==> config.mk <==
export PLATFORM = ihp-sg13g2
export DESIGN_NAME = cpu_stack
export DESIGN_NICKNAME = d
export VERILOG_FILES = /design/src/rtl/cpu_stack.sv
export SDC_FILE = /design/constraint.sdc
export NUM_CORES = 1
export LEC_CHECK = 0
export ABC_CLOCK_PERIOD_IN_PS = 4050
export BUFFER_PORTS_ARGS = -buffer_cell sg13g2_buf_4
export CAP_MARGIN = 15
export CORE_MARGIN = 20
export CORE_UTILIZATION = 51
export DETAILED_ROUTE_END_ITERATION = 16
export PLACE_DENSITY = 0.7
export SLEW_MARGIN = 20
export SYNTH_ARGS = -nofsm -noshare
export SYNTH_HDL_FRONTEND = slang
export SYNTH_SLANG_ARGS = --single-unit
==> constraint.sdc <==
create_clock -name clk -period 4.05 [get_ports clk]
set_input_delay 0.6075 -clock clk [delete_from_list [all_inputs] [get_ports clk]]
set_output_delay 0.6075 -clock clk [all_outputs]
set_load 0.01 [all_outputs]
==> src/rtl/cpu_stack.sv <==
// cpu_stack: parameterised LIFO with registered top-of-stack and full/empty/error status.
// Optional build macro CPU_STACK_ERR_STICKY_EN adds clear_err and makes the error flags sticky.
module cpu_stack #(
  parameter int WIDTH_DATA = 16,
  parameter int DEPTH_LOG2 = 4
) (
  input  logic                  clk,
  input  logic                  reset,
`ifdef CPU_STACK_ERR_STICKY_EN
  input  logic                  clear_err,
`endif
  input  logic                  push,
  input  logic                  pop,
  input  logic [WIDTH_DATA-1:0] data_in,
  output logic [WIDTH_DATA-1:0] data_out,
  output logic                  full,
  output logic                  empty,
  output logic [DEPTH_LOG2:0]   count,
  output logic                  overflow,
  output logic                  underflow
);

  localparam int DEPTH = 2 ** DEPTH_LOG2;

  typedef logic [DEPTH_LOG2:0]   ptr_t;
  typedef logic [DEPTH_LOG2-1:0] addr_t;

  typedef enum logic [2:0] {
    OP_IDLE,
    OP_PUSH,
    OP_POP,
    OP_POP_LAST,
    OP_REPLACE,
    OP_REJECT_PUSH,
    OP_REJECT_POP
  } op_e;

  logic [WIDTH_DATA-1:0] mem [DEPTH];
  ptr_t                  sp;
  op_e                   op;

  ptr_t                  sp_nxt;
  logic [WIDTH_DATA-1:0] data_out_nxt;
  logic                  wr_en;
  addr_t                 wr_addr;
  logic                  ovf_evt;
  logic                  udf_evt;
  logic                  overflow_nxt;
  logic                  underflow_nxt;

  assign count = sp;
  assign full  = (sp == ptr_t'(DEPTH));
  assign empty = (sp == '0);

  // Push+pop on an empty stack degenerates to a plain push.
  always_comb begin
    // NOTE: every always_comb output gets a default first so no path can infer a latch.
    op = OP_IDLE;
    case ({push, pop})
      2'b10:   op = full ? OP_REJECT_PUSH : OP_PUSH;
      2'b01: begin
        if (empty)                op = OP_REJECT_POP;
        else if (sp == ptr_t'(1)) op = OP_POP_LAST;
        else                      op = OP_POP;
      end
      2'b11:   op = empty ? OP_PUSH : OP_REPLACE;
      default: op = OP_IDLE;
    endcase
  end

  always_comb begin
    sp_nxt       = sp;
    data_out_nxt = data_out;
    wr_en        = 1'b0;
    wr_addr      = addr_t'(sp);
    ovf_evt      = 1'b0;
    udf_evt      = 1'b0;
    case (op)
      OP_PUSH: begin
        wr_en        = 1'b1;
        wr_addr      = addr_t'(sp);
        sp_nxt       = sp + ptr_t'(1);
        data_out_nxt = data_in;
      end
      OP_POP: begin
        sp_nxt       = sp - ptr_t'(1);
        data_out_nxt = mem[addr_t'(sp - ptr_t'(2))];
      end
      OP_POP_LAST: begin
        sp_nxt       = '0;
        data_out_nxt = '0;
      end
      OP_REPLACE: begin
        wr_en        = 1'b1;
        wr_addr      = addr_t'(sp - ptr_t'(1));
        data_out_nxt = data_in;
      end
      OP_REJECT_PUSH: ovf_evt = 1'b1;
      OP_REJECT_POP:  udf_evt = 1'b1;
      default: ;
    endcase
  end

`ifdef CPU_STACK_ERR_STICKY_EN
  // A new error on the clearing edge wins over clear_err.
  assign overflow_nxt  = ovf_evt | (overflow  & ~clear_err);
  assign underflow_nxt = udf_evt | (underflow & ~clear_err);
`else
  assign overflow_nxt  = ovf_evt;
  assign underflow_nxt = udf_evt;
`endif

  always_ff @(posedge clk or negedge reset) begin
    if (!reset) begin
      sp        <= '0;
      data_out  <= '0;
      overflow  <= 1'b0;
      underflow <= 1'b0;
    end else begin
      // NOTE: sequential state uses non-blocking assignments so every register samples pre-edge values.
      sp        <= sp_nxt;
      data_out  <= data_out_nxt;
      overflow  <= overflow_nxt;
      underflow <= underflow_nxt;
    end
  end

  // NOTE: the storage array has no reset; stale entries are never visible because data_out tracks sp.
  always_ff @(posedge clk) begin
    if (reset && wr_en) mem[wr_addr] <= data_in;
  end

endmodule

Yosys cells after proc, flatten, opt, wreduce, memory -nomap -nowiden

Memories as Yosys holds them, arrays and structs flattened.
Cells that the tools add are included.

Output and inout port bits: 25
Memories kept: 1
Input port bits: 20
Latch bits: 0
Memory bits (writable): 256
Word-level logic and storage cells: 37
Memory bits (read-only): 0
Flip-flop bits (word level): 23

Multiplexer cells: 13
Bitwise logic cells: 0
Add/sub/neg operators: 3
Divide/modulo/power cells: 0
Reductions and logical operators: 5
Shift operators: 0
Equality and inequality tests: 11
Multiply operators: 0
$lt $le $gt $ge: 0

Memory list:

| memory | words | bits a word | rd ports | clocked after Yosys merged registers in | wr ports | line | RTL |
|---|---|---|---|---|---|---|---|
| mem    | 16    | 16          | 1        | 0                                       | 1        | 38   | `logic [WIDTH_DATA-1:0] mem [DEPTH];` |

Operator list:

| cell                  | number |
|---|---|
| $pmux W16 S3          | 1 |
| $pmux W5 S3           | 1 |
| $eq A3 B3 Y1 const B  | 3 |
| $mux W3               | 3 |
| $pmux W3 S3           | 1 |
| $eq A3 B2 Y1 const B  | 2 |
| $mux W1               | 6 |
| $reduce_bool A3 Y1    | 2 |
| $add A5 B1 Y5 const B | 1 |
| $eq A5 B1 Y1 const B  | 1 |
| $eq A5 B5 Y1 const B  | 1 |
| $logic_not A5 Y1      | 1 |
| $sub A5 B1 Y5 const B | 1 |
| $eq A2 B2 Y1 const B  | 2 |
| $mux W4               | 1 |
| $sub A4 B2 Y4 const B | 1 |
| $eq A3 B1 Y1 const B  | 1 |
| $eq A2 B1 Y1 const B  | 1 |
| $reduce_or A2 Y1      | 1 |
| $logic_and A1 B1 Y1   | 1 |

Logic depth before layout (Yosys ltp)

Gate-level depths: netlist of the first run.

Depth after elaboration: 10
Depth in mapped cells: 10
Gate-level depth less buffers: 5

Worst setup path before layout of the first run

OpenSTA, ideal clock, no wires.

Path type: input to register
From: input port pop
To: memory mem[10][10]
Slack: 2.225 ns
Stages on the path: 9
Path buffers: 4
Required time: 3.928 ns
Data arrival time: 1.703 ns
Setup time: 0.122 ns
Cell sequence: buf_2 -> and2_1 -> buf_2 -> a21oi_1 -> nor3_1 -> and4_1 -> buf_2 -> buf_8 -> mux2_1

Word-level cells in the longest chain between the ends: 8
Elaborated cells between the ends (all ways): 12
Those cells by class: 5 x eq/ne; 5 x mux; 2 x reduce/logical

Ends and longest elaborated chain:

| item                                         | line | RTL |
|---|---|---|
| start: declaration                           | 13   | `input logic pop,` |
| $eq A2 B2 Y1 or $eq A2 B1 Y1 (tied branches) | 59   | `case ({push, pop})` |
| $pmux W3 S3 *                                | 59   |  |
| $eq A3 B3 Y1 or $eq A3 B1 Y1 (tied branches) | 78   | `case (op)` |
| $reduce_or A2 Y1 (no line)                   | --   |  |
| $mux W1                                      | 78   |  |
| $logic_and A1 B1 Y1                          | 130  | `if (reset && wr_en) mem[wr_addr] <= data_in;` |
| $mux W1                                      | 130  |  |
| $mux W1 (not written as such)                | 130  |  |
| end: declaration                             | 38   |  |

Mark *: on every way between the ends. The rest lies on a longest branch, timed or not.

Worst setup path in the final report of the first run

From: input port push
To: memory mem[7][11]

Word-level cells in the longest chain between the ends: 8
Elaborated cells between the ends (all ways): 12
Those cells by class: 5 x eq/ne; 5 x mux; 2 x reduce/logical

Ends and longest elaborated chain:

| item                                         | line | RTL |
|---|---|---|
| start: declaration                           | 12   | `input logic push,` |
| $eq A2 B2 Y1 or $eq A2 B1 Y1 (tied branches) | 59   |  |
| $pmux W3 S3 *                                | 59   |  |
| $eq A3 B3 Y1 or $eq A3 B1 Y1 (tied branches) | 78   |  |
| $reduce_or A2 Y1 (no line)                   | --   |  |
| $mux W1                                      | 78   |  |
| $logic_and A1 B1 Y1                          | 130  |  |
| $mux W1                                      | 130  |  |
| $mux W1 (not written as such)                | 130  |  |

Marks and branches as above.

==> results of run 1 <==
## final cells by class
cell class              instances  area (um^2)
clock buffers                  49         2030
clock inverters                 1         5.44
fillers                      2418        20100
inverters                      34          185
multi-input cells             687        10900
flip-flops and latches        279        13700
tie cells                     256         1860
repair buffers                183         1650
## sequential cells by signal, indices dropped and copies added (netlist names)
register,count
mem,256
count,5
overflow,1
data_out,16
underflow,1
## power by group through the flow
stage | Clock (mW) | Sequential (mW) | Combinational [mW]
after floorplan | 0 | 5.70 | 2.51
after global placement | 0 | 5.85 | 3.20
after detailed placement | 0 | 5.87 | 3.23
after CTS | 2.43 | 5.84 | 3.25
after global routing | 2.52 | 5.94 | 3.51
final | 2.42 | 5.84 | 3.26
## cell families (layout without fill, tap and decap cells)
| logic type | after synthesis | in the layout | share of synthesized area, % |
|---|---|---|---|
| multiplexers | 346 | 346 | 28.5 |
| buffers and inverters | 161 | 267 | 5.93 |
| AND/OR/NAND/NOR | 206 | 206 | 7.54 |
| flip-flops | 279 | 279 | 52.3 |
| AO/OA/AOI/OAI | 130 | 130 | 5.35 |
| XOR/XNOR | 5 | 5 | 0.278 |
| other | 1 | 256 | 0.0278 |
## cell usage in the layout (no fill, tap or decap), types with 4 or more instances in the layout
master and n:
buf_1 138, nand3_1 9, and3_1 25, tiehi 256, nand2_1 34, buf_4 44
or4_1 14, a21o_1 4, a21oi_1 47, nor3_1 14, nor2_1 23, xnor2_1 5
or3_1 4, dfrbpq_1 279, mux4_1 59, buf_16 40, and2_1 33, buf_8 9
a22oi_1 23, o21ai_1 26, a221oi_1 30, nand2b_1 22, nor2b_1 20, mux2_1 287
inv_1 35
## routing by layer
layer	track usage, %	share of wire (%)	vias up	routed length, um
Metal5	0.0443	0.16	-	83
Metal4	0.251	4.1	10	2150
Metal3	16.8	48	269	24900
Metal2	22.5	48	4489	24800
Metal1	-	-	4842	-
## final timing paths
| check | from | to | slack, ps | cells after the start |
|---|---|---|---|---|
| min in group asynchronous | reset | data_out[14]$_DFFE_PN0P_ | 530 | 1 |
| max in group asynchronous | reset | data_out[12]$_DFFE_PN0P_ | 3220 | 2 |
| hold / removal | data_out[11]$_DFFE_PN0P_ | data_out[11]$_DFFE_PN0P_ | 300 | 2 |
| setup reg to reg | count[0]$_DFFE_PN0P_ | mem[5][12]$_DFFE_PP_ | 1720 | 8 |
| hold reg to reg | data_out[11]$_DFFE_PN0P_ | data_out[11]$_DFFE_PN0P_ | 300 | 2 |
| setup / recovery | push | mem[7][11]$_DFFE_PP_ | 1480 | 9 |
## worst reg2reg max path, delay by kind of cell, from the launching register on
family | cells | stage delay [ps]
buffers and inverters | 3 | 780
flip-flops | 1 | 250
multiplexers | 1 | 210
AND/OR/NAND/NOR | 4 | 970
## per-stage QoR
stage	hold slack, ps	util, %	power (mW)	cells
3_5_place_dp	295	56.0	9.10	1439
2_1_floorplan	288	-	8.21	1383
4_1_cts	303	60.1	11.5	1489
5_1_grt	312	60.1	12.0	1489
3_3_place_gp	277	56.0	9.04	1439
6_report	301	60.1	11.5	1489
==> impl_metrics.json, run 1 <==
{
  "cpMostUsedCell": "buf_1",
  "power_frac_clock_pct": 21.0,
  "vias": 9610,
  "period_minus_slack_ps": 2570,
  "rsz0062_at_grt": "false",
  "num_rows": 59,
  "clk_pin_slew_ps": 30,
  "ant_nets": 0,
  "status": "completed",
  "antenna_cells": 0,
  "wl_per_cell_um": 34.9,
  "endpoint_kind": "flop",
  "dpl_cell_area_um2": 28300,
  "die_h_um": 266,
  "cpPeakStageDelay_ps": 630,
  "worst-path-buf-inv": 4,
  "dp.final_hpwl_um": 39100,
  "core_um2": 50400,
  "taps": 0,
  "ios": 45,
  "grt_pass1_vias": 10100,
  "synth.top_cells.by_count": "mux2_1, dfrbpq_1, buf_1",
  "routed_via_density": 6.45,
  "crit_family": "simple AND/OR/NAND/NOR gates",
  "port_buffers": 44,
  "yosysTopAreaCell": "dfrbpq_1",
  "routed_wl_um": 51900,
  "ys_types": 29,
  "globalRouteTotalUtil_pct": 9.74,
  "hold_class": "reg -> reg",
  "cp_cell_sequence": "buf_4 > buf_1 > nand2_1 > buf_1 > nor4_1 > o21ai_1 > nor3_1 > buf_1 > mux2_1",
  "tns_ps": 0,
  "areaGrowthSynthToFinish_pct": 16.0,
  "drv_slew": 0,
  "antenna_found_initial": 0,
  "grt_max_degree": 9,
  "final_nets": 1505,
  "intPower_mw": 8.80,
  "ys_ff_latch": 279,
  "required_ps": 4240,
  "numCtsBuffers": 44,
  "tritoncts": "done",
  "h-tree-depth": 3,
  "final_area_um2": 30300,
  "timing.final.ws_setup_ps": 1480,
  "die_w_um": 266,
  "grt_pass1_wl_um": 77700,
  "cts_root_buf": "buf_8",
  "ys.flop_type": "dfrbpq_1",
  "clock_sinks": 279,
  "grt_overflow": 0,
  "crit_fanout": 8,
  "maxCapViolCount": 0,
  "synth_top_area_share_pct": 52.3,
  "power_switching_mw": 2.73,
  "synth_most_common_cell": "mux2_1",
  "start_kind": "primary input",
  "synth_area_leaders": "dfrbpq_1, mux2_1, mux4_1",
  "avgSynthCellArea_um2": 23.2,
  "p_per_area_nw_per_um2": 380,
  "worst_pin_slew_ps": 749,
  "drc": 0,
  "syn-cell-area_um2": 26100,
  "final.setup_skew_ps": 10.2,
  "drt_pass1_iterations": 5,
  "p_leak_nw": 1470,
  "synth_cells": 1128,
  "post_cts_resize_count": 0,
  "crit_type": "in -> reg",
  "max-vdd-ir-drop_uv": 5360,
  "clk_path_buf_depth": 3,
  "clock.fmax_mhz": 390,
  "combPwrFrac_pct": 28.3,
  "seqPwrFrac_pct": 50.7,
  "swShare_pct": 23.7,
  "slowest_stage": "nor3_1",
  "critPathArrivalTime_ps": 2760,
  "die_area_um2": 70900,
  "place_ws_ps": 1240,
  "initial_core_util_pct": 51.8,
  "ys_warn_count": 1,
  "max_slew_margin_pct": 70.1,
  "drive_gt1_share_pct": 6.31,
  "finalSetupViolations": 0,
  "routabilityCongestion": 0.495,
  "postCtsSetupBuffers": 0,
  "ys_seq_area_share_pct": 52.3,
  "drt_iter0_drc": 497,
  "hold_viol_final": 0,
  "fanout_violations": 0,
  "clock_latency_ps": 310,
  "period_share_pct": 63.4,
  "postCtsHoldBufs": 0
}
No activity file was read; power rests on OpenSTA's default activity.
==> run 2: changes to the inputs <==
ABC_AREA = 1   (was not set)
ABC_CLOCK_PERIOD_IN_PS = 2500   (was 4050)
clock period = 2.5 ns   (was 4.05 ns; I/O delays follow)
==> run 2 against run 1 <==
Net effect: highest routed layer unchanged; core utilization rose by 0.58 points; sequential share of layout area decreased by 0.90 points; global-route usage is 1.4 points higher; die area rose by 2.0%; clock skew shrank 0.66 ps; total power grew 59%; first-iteration DRC count up 68%.
==> impl_metrics.json, run 2 <==
{
  "largest_register_ffs": 256,
  "worst_pin_slew_ps": 561,
  "tns_ps": 0,
  "whs_ps": 215,
  "ys_ff_latch": 279,
  "globalRouteTotalUtil_pct": 11.2,
  "numCtsBuffers": 44,
  "max_slew_margin_pct": 77.6,
  "drive_gt1_share_pct": 5.94,
  "die_area_um2": 72300,
  "status": "completed",
  "ys_warn_count": 1,
  "clk_path_buf_depth": 3,
  "slowest_stage": "nand3_1",
  "crit_family": "simple AND/OR/NAND/NOR gates",
  "wl_metal4_um": 3170,
  "vias": 13200,
  "num_rows": 59,
  "cp_cell_sequence": "nor2_2 > buf_1 > nand3_1 > o21ai_1 > nor2b_2 > nor2b_1 > nand3_1 > buf_1 > nand2_1 > nand2_1",
  "dp.final_hpwl_um": 46700,
  "critPathArrivalTime_ps": 2430,
  "endpoint_kind": "flop",
  "final_nets": 2222,
  "synth_most_common_cell": "nand2_1",
  "period_minus_slack_ps": 2250,
  "worst-path-buf-inv": 2,
  "required_ps": 2680,
  "max-vdd-ir-drop_uv": 18600,
  "metal2_length_um": 30700,
  "syn-cell-area_um2": 26700,
  "cpPeakStageDelay_ps": 490,
  "die_w_um": 269,
  "ios": 45,
  "drt_iter0_drc": 837,
  "dp_cells": 2156,
  "routed_via_density": 5.99,
  "layout_common_cells": "nand2_1, nand3_1, dfrbpq_1",
  "utilization_pct": 60.7,
  "antenna_cells": 0,
  "start_kind": "flop",
  "wl_per_cell_um": 28.0,
  "tritoncts": "done",
  "timing.final.ws_setup_ps": 248,
  "place_ws_ps": 332,
  "clock.fmax_mhz": 444,
  "routabilityCongestion": 0.472,
  "grt_overflow": 0,
  "die_h_um": 269,
  "synth_top_area_share_pct": 51.1,
  "crit_type": "reg -> reg",
  "avgSynthCellArea_um2": 14.8,
  "clock_latency_ps": 310,
  "fanout_violations": 0,
  "clock_sinks": 279,
  "grt_max_degree": 9,
  "stdcell_count": 2206,
  "taps": 0,
  "hold_viol_final": 0,
  "maxCapViolCount": 0,
  "initial_core_util_pct": 52.5,
  "grt_pass1_vias": 13000,
  "port_buffers": 44,
  "p_leak_nw": 1400,
  "dr_wl_metal3_um": 28000,
  "antenna_found_initial": 0,
  "synth_area_leaders": "dfrbpq_1, nand2_1, nand3_1",
  "core_um2": 51000,
  "synth_cells": 1806,
  "ant_nets": 0,
  "regMostFlops": "mem",
  "post_cts_resize_count": 0,
  "grt_pass1_wl_um": 94700,
  "rsz0062_at_grt": "false",
  "areaGrowthSynthToFinish_pct": 15.6,
  "postCtsSetupBuffers": 0,
  "synth.top_cells.by_count": "nand2_1, nand3_1, dfrbpq_1",
  "yosysTopAreaCell": "dfrbpq_1",
  "postCtsHoldBufs": 0,
  "final_common_cell": "nand2_1",
  "routed_wl_um": 61900,
  "final.setup_skew_ps": 9.58,
  "ys.flop_type": "dfrbpq_1",
  "drc": 0,
  "crit_fanout": 8,
  "ys_seq_area_share_pct": 51.1,
  "period_share_pct": 90.1,
  "p_per_area_nw_per_um2": 593,
  "cts_root_buf": "buf_8",
  "clk_pin_slew_ps": 30,
  "ys_types": 24,
  "drt_pass1_iterations": 4,
  "drv_slew": 0,
  "hold_class": "in -> reg",
  "h-tree-depth": 3,
  "finalSetupViolations": 0
}
==> run 2: cell count changes after synthesis, sizes merged, moves of 23 or more <==
cell	previous run	this run
nor2	23	46
nand2	34	692
and2	33	1
a21oi	47	77
mux2	287	0
buf	127	174
mux4	59	0
nand3	9	327
nor2b	20	78
a221oi	30	0
and3	25	0
==> run 2: area by class of cell <==
cell class	instances	area, um^2
fillers	2750	20100
repair buffers	269	2360
clock buffers	49	2030
multi-input cells	1321	10800
clock inverters	1	5.44
tie cells	256	1860
flip-flops and latches	279	13700
inverters	31	172
==> run 2: path summary, 6_finish.rpt <==
path	slack (ps)	startpoint	end	depth (start not counted)
worst max-delay path	250	count[0]$_DFFE_PN0P_	mem[11][13]$_DFFE_PP_	10
worst min-delay path	220	pop	overflow$_DFF_PN0_	2
worst max register to register	250	count[0]$_DFFE_PN0P_	mem[11][13]$_DFFE_PP_	10
worst min register to register	290	mem[13][10]$_DFFE_PP_	mem[13][10]$_DFFE_PP_	2
max in group asynchronous	1640	reset	data_out[12]$_DFFE_PN0P_	3
min in group asynchronous	280	reset	count[2]$_DFFE_PN0P_	1
==> run 2: power by group <==
| part | internal (mW) | switching (mW) |
|---|---|---|
| Sequential | 8.54 | 0.636 |
| Combinational | 1.76 | 3.44 |
| Clock | 2.58 | 1.36 |
| Total | 12.9 | 5.43 |
==> run 2: metal layers <==
metal | part of all wire, % | global-route usage, % | vias to the layer above
Metal2 | 50 | 27.6 | 6128
Metal3 | 45 | 18.0 | 463
Metal5 | 0.082 | 0 | -
Metal1 | - | - | 6617
Metal4 | 5.1 | 0.232 | 5
==> run 2: worst register-to-register path, delay by kind of cell (launching register included) <==
kind	cells	stage delay, ps
AO/OA/AOI/OAI	1	120
buffers and inverters	2	380
flip-flops	1	260
AND/OR/NAND/NOR	7	1350
==> run 2: kinds of logic after synthesis <==
| kind of cell | count (synthesis) | synth area share [%] |
|---|---|---|
| other | 1 | 0.0271 |
| and+or+nand+nor | 1165 | 34.8 |
| xor gates and xnor gates | 4 | 0.217 |
| buffers and inverters | 205 | 8.41 |
| DFF | 279 | 51.1 |
| AOI/OAI and AO/OA | 152 | 5.44 |
==> run 2: through the flow <==
stage	total power, mW	cell area (um^2)
finish	18.3	30900
detailed placement	14.3	28900
global placement	14.2	28900
global route	19.2	30900
floorplan	12.4	28600
CTS	18.3	30900
==> run 3: changes to the inputs <==
--- a/config.mk
+++ b/config.mk
@@ -8,3 +8,3 @@
 export ABC_AREA = 1
-export ABC_CLOCK_PERIOD_IN_PS = 2500
+export ABC_CLOCK_PERIOD_IN_PS = 1850
 export BUFFER_PORTS_ARGS = -buffer_cell sg13g2_buf_4
@@ -14,3 +14,3 @@
 export DETAILED_ROUTE_END_ITERATION = 16
-export PLACE_DENSITY = 0.7
+export PLACE_DENSITY = 0.73
 export SLEW_MARGIN = 20
==> constraint.sdc (replaced) <==
create_clock -name clk -period 1.85 [get_ports clk]
set_input_delay 0.2775 -clock clk [delete_from_list [all_inputs] [get_ports clk]]
set_output_delay 0.2775 -clock clk [all_outputs]
set_load 0.05 [all_outputs]
==> run 3 against run 2 <==
Net effect: global-route usage about the same; maximum frequency increased by 27%; cell count increased by 2.9%; first-iteration DRC count increased by 1.8%; routed wire length increased by 0.93%; core utilization increased by 1.5 points; sequential power increased by 35%; highest routed layer unchanged.
==> impl_metrics.json, run 3 (same netlist as run 2, synthesis figures left out) <==
{
  "areaGrowthSynthToFinish_pct": 18.5,
  "ff2ff_setup_slack_ps": 80,
  "taps": 0,
  "drt_iter0_drc": 852,
  "crit_family": "simple AND/OR/NAND/NOR gates",
  "largest_register_ffs": 256,
  "drt_pass1_iterations": 4,
  "worst-path-buf-inv": 4,
  "crit_type": "reg -> reg",
  "core_um2": 51000,
  "routed_wl_um": 62400,
  "multi_input_area_um2": 10800,
  "port_buffers": 44,
  "max-vdd-ir-drop_uv": 19000,
  "h-tree-depth": 3,
  "reg2reg_from": "count[0]$_DFFE_PN0P_",
  "num_rows": 59,
  "die_w_um": 269,
  "wl_per_cell_um": 27.5,
  "layout_common_cells": "nand2_1, nand3_1, dfrbpq_1",
  "intPower_mw": 17.6,
  "hold_start": "pop",
  "cpMostUsedCell": "buf_2",
  "clock_sinks": 279,
  "regMostFlops": "mem",
  "grt_pass1_vias": 13100,
  "fanout_violations": 0,
  "finalSetupViolations": 0,
  "clock.fmax_mhz": 565,
  "routed_via_density": 5.85,
  "power_switching_mw": 7.68,
  "hold_viol_final": 0,
  "whs_path_depth": 2,
  "grt_max_degree": 9,
  "hold_class": "in -> reg",
  "antenna_cells": 0,
  "grt_pass1_wl_um": 94800,
  "final_area_um2": 31700,
  "cts_root_buf": "buf_8",
  "hold_end": "overflow$_DFF_PN0_",
  "drive_gt1_share_pct": 8.72,
  "swShare_pct": 30.3,
  "period_minus_slack_ps": 1770,
  "final_common_cell": "nand2_1",
  "clock_latency_ps": 310,
  "drv_slew": 0,
  "final_nets": 2287,
  "worst_pin_slew_ps": 373,
  "p_per_area_nw_per_um2": 800,
  "numCtsBuffers": 44,
  "slowest_stage": "dfrbpq_1",
  "ant_nets": 0,
  "power_frac_clock_pct": 21.0,
  "dp_cells": 2210,
  "clk_pin_slew_ps": 20,
  "period_share_pct": 95.7,
  "dpl_cell_area_um2": 29500,
  "register_area_um2": 13700,
  "stdcell_count": 2271,
  "final.setup_skew_ps": 8.46,
  "critPathArrivalTime_ps": 1950,
  "max_slew_margin_pct": 85.1,
  "reg2reg_to": "mem[5][12]$_DFFE_PP_",
  "die_area_um2": 72300,
  "start_kind": "flop",
  "initial_core_util_pct": 52.5,
  "globalRouteTotalUtil_pct": 11.2,
  "status": "completed",
  "maxCapViolCount": 0,
  "endpoint_kind": "flop",
  "grt_overflow": 0,
  "vias": 13300,
  "die_h_um": 269,
  "ios": 45,
  "reg2reg_depth": 12,
  "antenna_found_initial": 0,
  "required_ps": 2030,
  "p_total_mw": 25.3,
  "combPwrFrac_pct": 30.1,
  "p_leak_nw": 1370,
  "cp.depth": 12,
  "fillCellCount": 2695,
  "crit_fanout": 8,
  "clk_path_buf_depth": 3,
  "cpPeakStageDelay_ps": 230,
  "dp.final_hpwl_um": 47600,
  "routabilityCongestion": 0.483,
  "drc": 0,
  "cp_cell_sequence": "nor2_2 > buf_2 > nand3_1 > o21ai_1 > nor2b_2 > nor2b_1 > buf_2 > nand3_1 > buf_4 > buf_2 > nand2_1 > nand2_1",
  "seqPwrFrac_pct": 48.9,
  "tritoncts": "done"
}
==> run 3: cell count changes in the layout (fill, tap and decap cells not counted), sizes merged <==
cell / before / now
buf: 318 / 383
==> run 3: through the flow <==
step / TNS (ps) / setup slack (ps) / util, % / hold WS, ps
global route: -138 / -37.4 / 62.2 / 106
global placement: 0 / 24.2 / 57.9 / 273
finish: 0 / 78.8 / 62.2 / 140
detailed placement: 0 / 2.03 / 57.9 / 277
CTS: 0 / 36.9 / 61.9 / 111
floorplan: 0 / 268 / - / 263
==> run 3: how the worst max path moves through the flow <==
stage                               startpoint                       to  slack, ps
after floorplan           count[2]$_DFFE_PN0P_    mem[11][10]$_DFFE_PP_        270
after global placement    count[1]$_DFFE_PN0P_  data_out[8]$_DFFE_PN0P_         20
final                     count[0]$_DFFE_PN0P_     mem[5][12]$_DFFE_PP_         80
after global routing      count[0]$_DFFE_PN0P_     mem[5][12]$_DFFE_PP_        -40
after CTS                 count[1]$_DFFE_PN0P_  data_out[8]$_DFFE_PN0P_         40
after detailed placement  count[0]$_DFFE_PN0P_  data_out[4]$_DFFE_PN0P_          2
==> run 3: worst register-to-register path, stage by stage (launching register included) <==
cell and delay [ps]:
dfrbpq_1 230, nor2_2 90, buf_2 140, nand3_1 140
o21ai_1 220, nor2b_2 100, nor2b_1 90, buf_2 120
nand3_1 80, buf_4 120, buf_2 150, nand2_1 100
nand2_1 60
==> run 3: routing by layer <==
layer / GRT usage, % / part of all wire, % / up-vias / wire length, um
Metal1: - / - / 6758 / -
Metal2: 27.3 / 50 / 6043 / 31000
Metal5: 0 / 0.077 / - / 48
Metal3: 17.9 / 44 / 485 / 27800
Metal4: 0.623 / 5.7 / 4 / 3580
==> run 3: what timing repair did <==
item | 4_1_cts | 5_1_grt
hold endpoints to repair | 0 | 0
endpoints found under the setup margin | 1 | 203
resized for setup | 1 | 19
cloned | 0 | 0
pin swaps | 0 | 7
setup buffers | 0 | 11
hold buffers | 0 | 0
==> run 3: final cells by class <==
class | instances | share of cell area (%)
clock buffer | 49 | 6.40
timing repair buffer | 334 | 9.86
sequential | 279 | 43.2
inverter | 31 | 0.544
multi-input combinational | 1321 | 34.2
tie | 256 | 5.87
clock inverter | 1 | 0.0172
==> run 3: power by group through the flow <==
stage / clock network (mW) / logic, mW / registers (mW)
2_1_floorplan: 0 / 4.65 / 12.5
3_3_place_gp: 0 / 7.34 / 12.4
3_5_place_dp: 0 / 7.45 / 12.4
4_1_cts: 5.32 / 7.49 / 12.4
5_1_grt: 5.53 / 8.38 / 12.6
6_report: 5.32 / 7.61 / 12.4
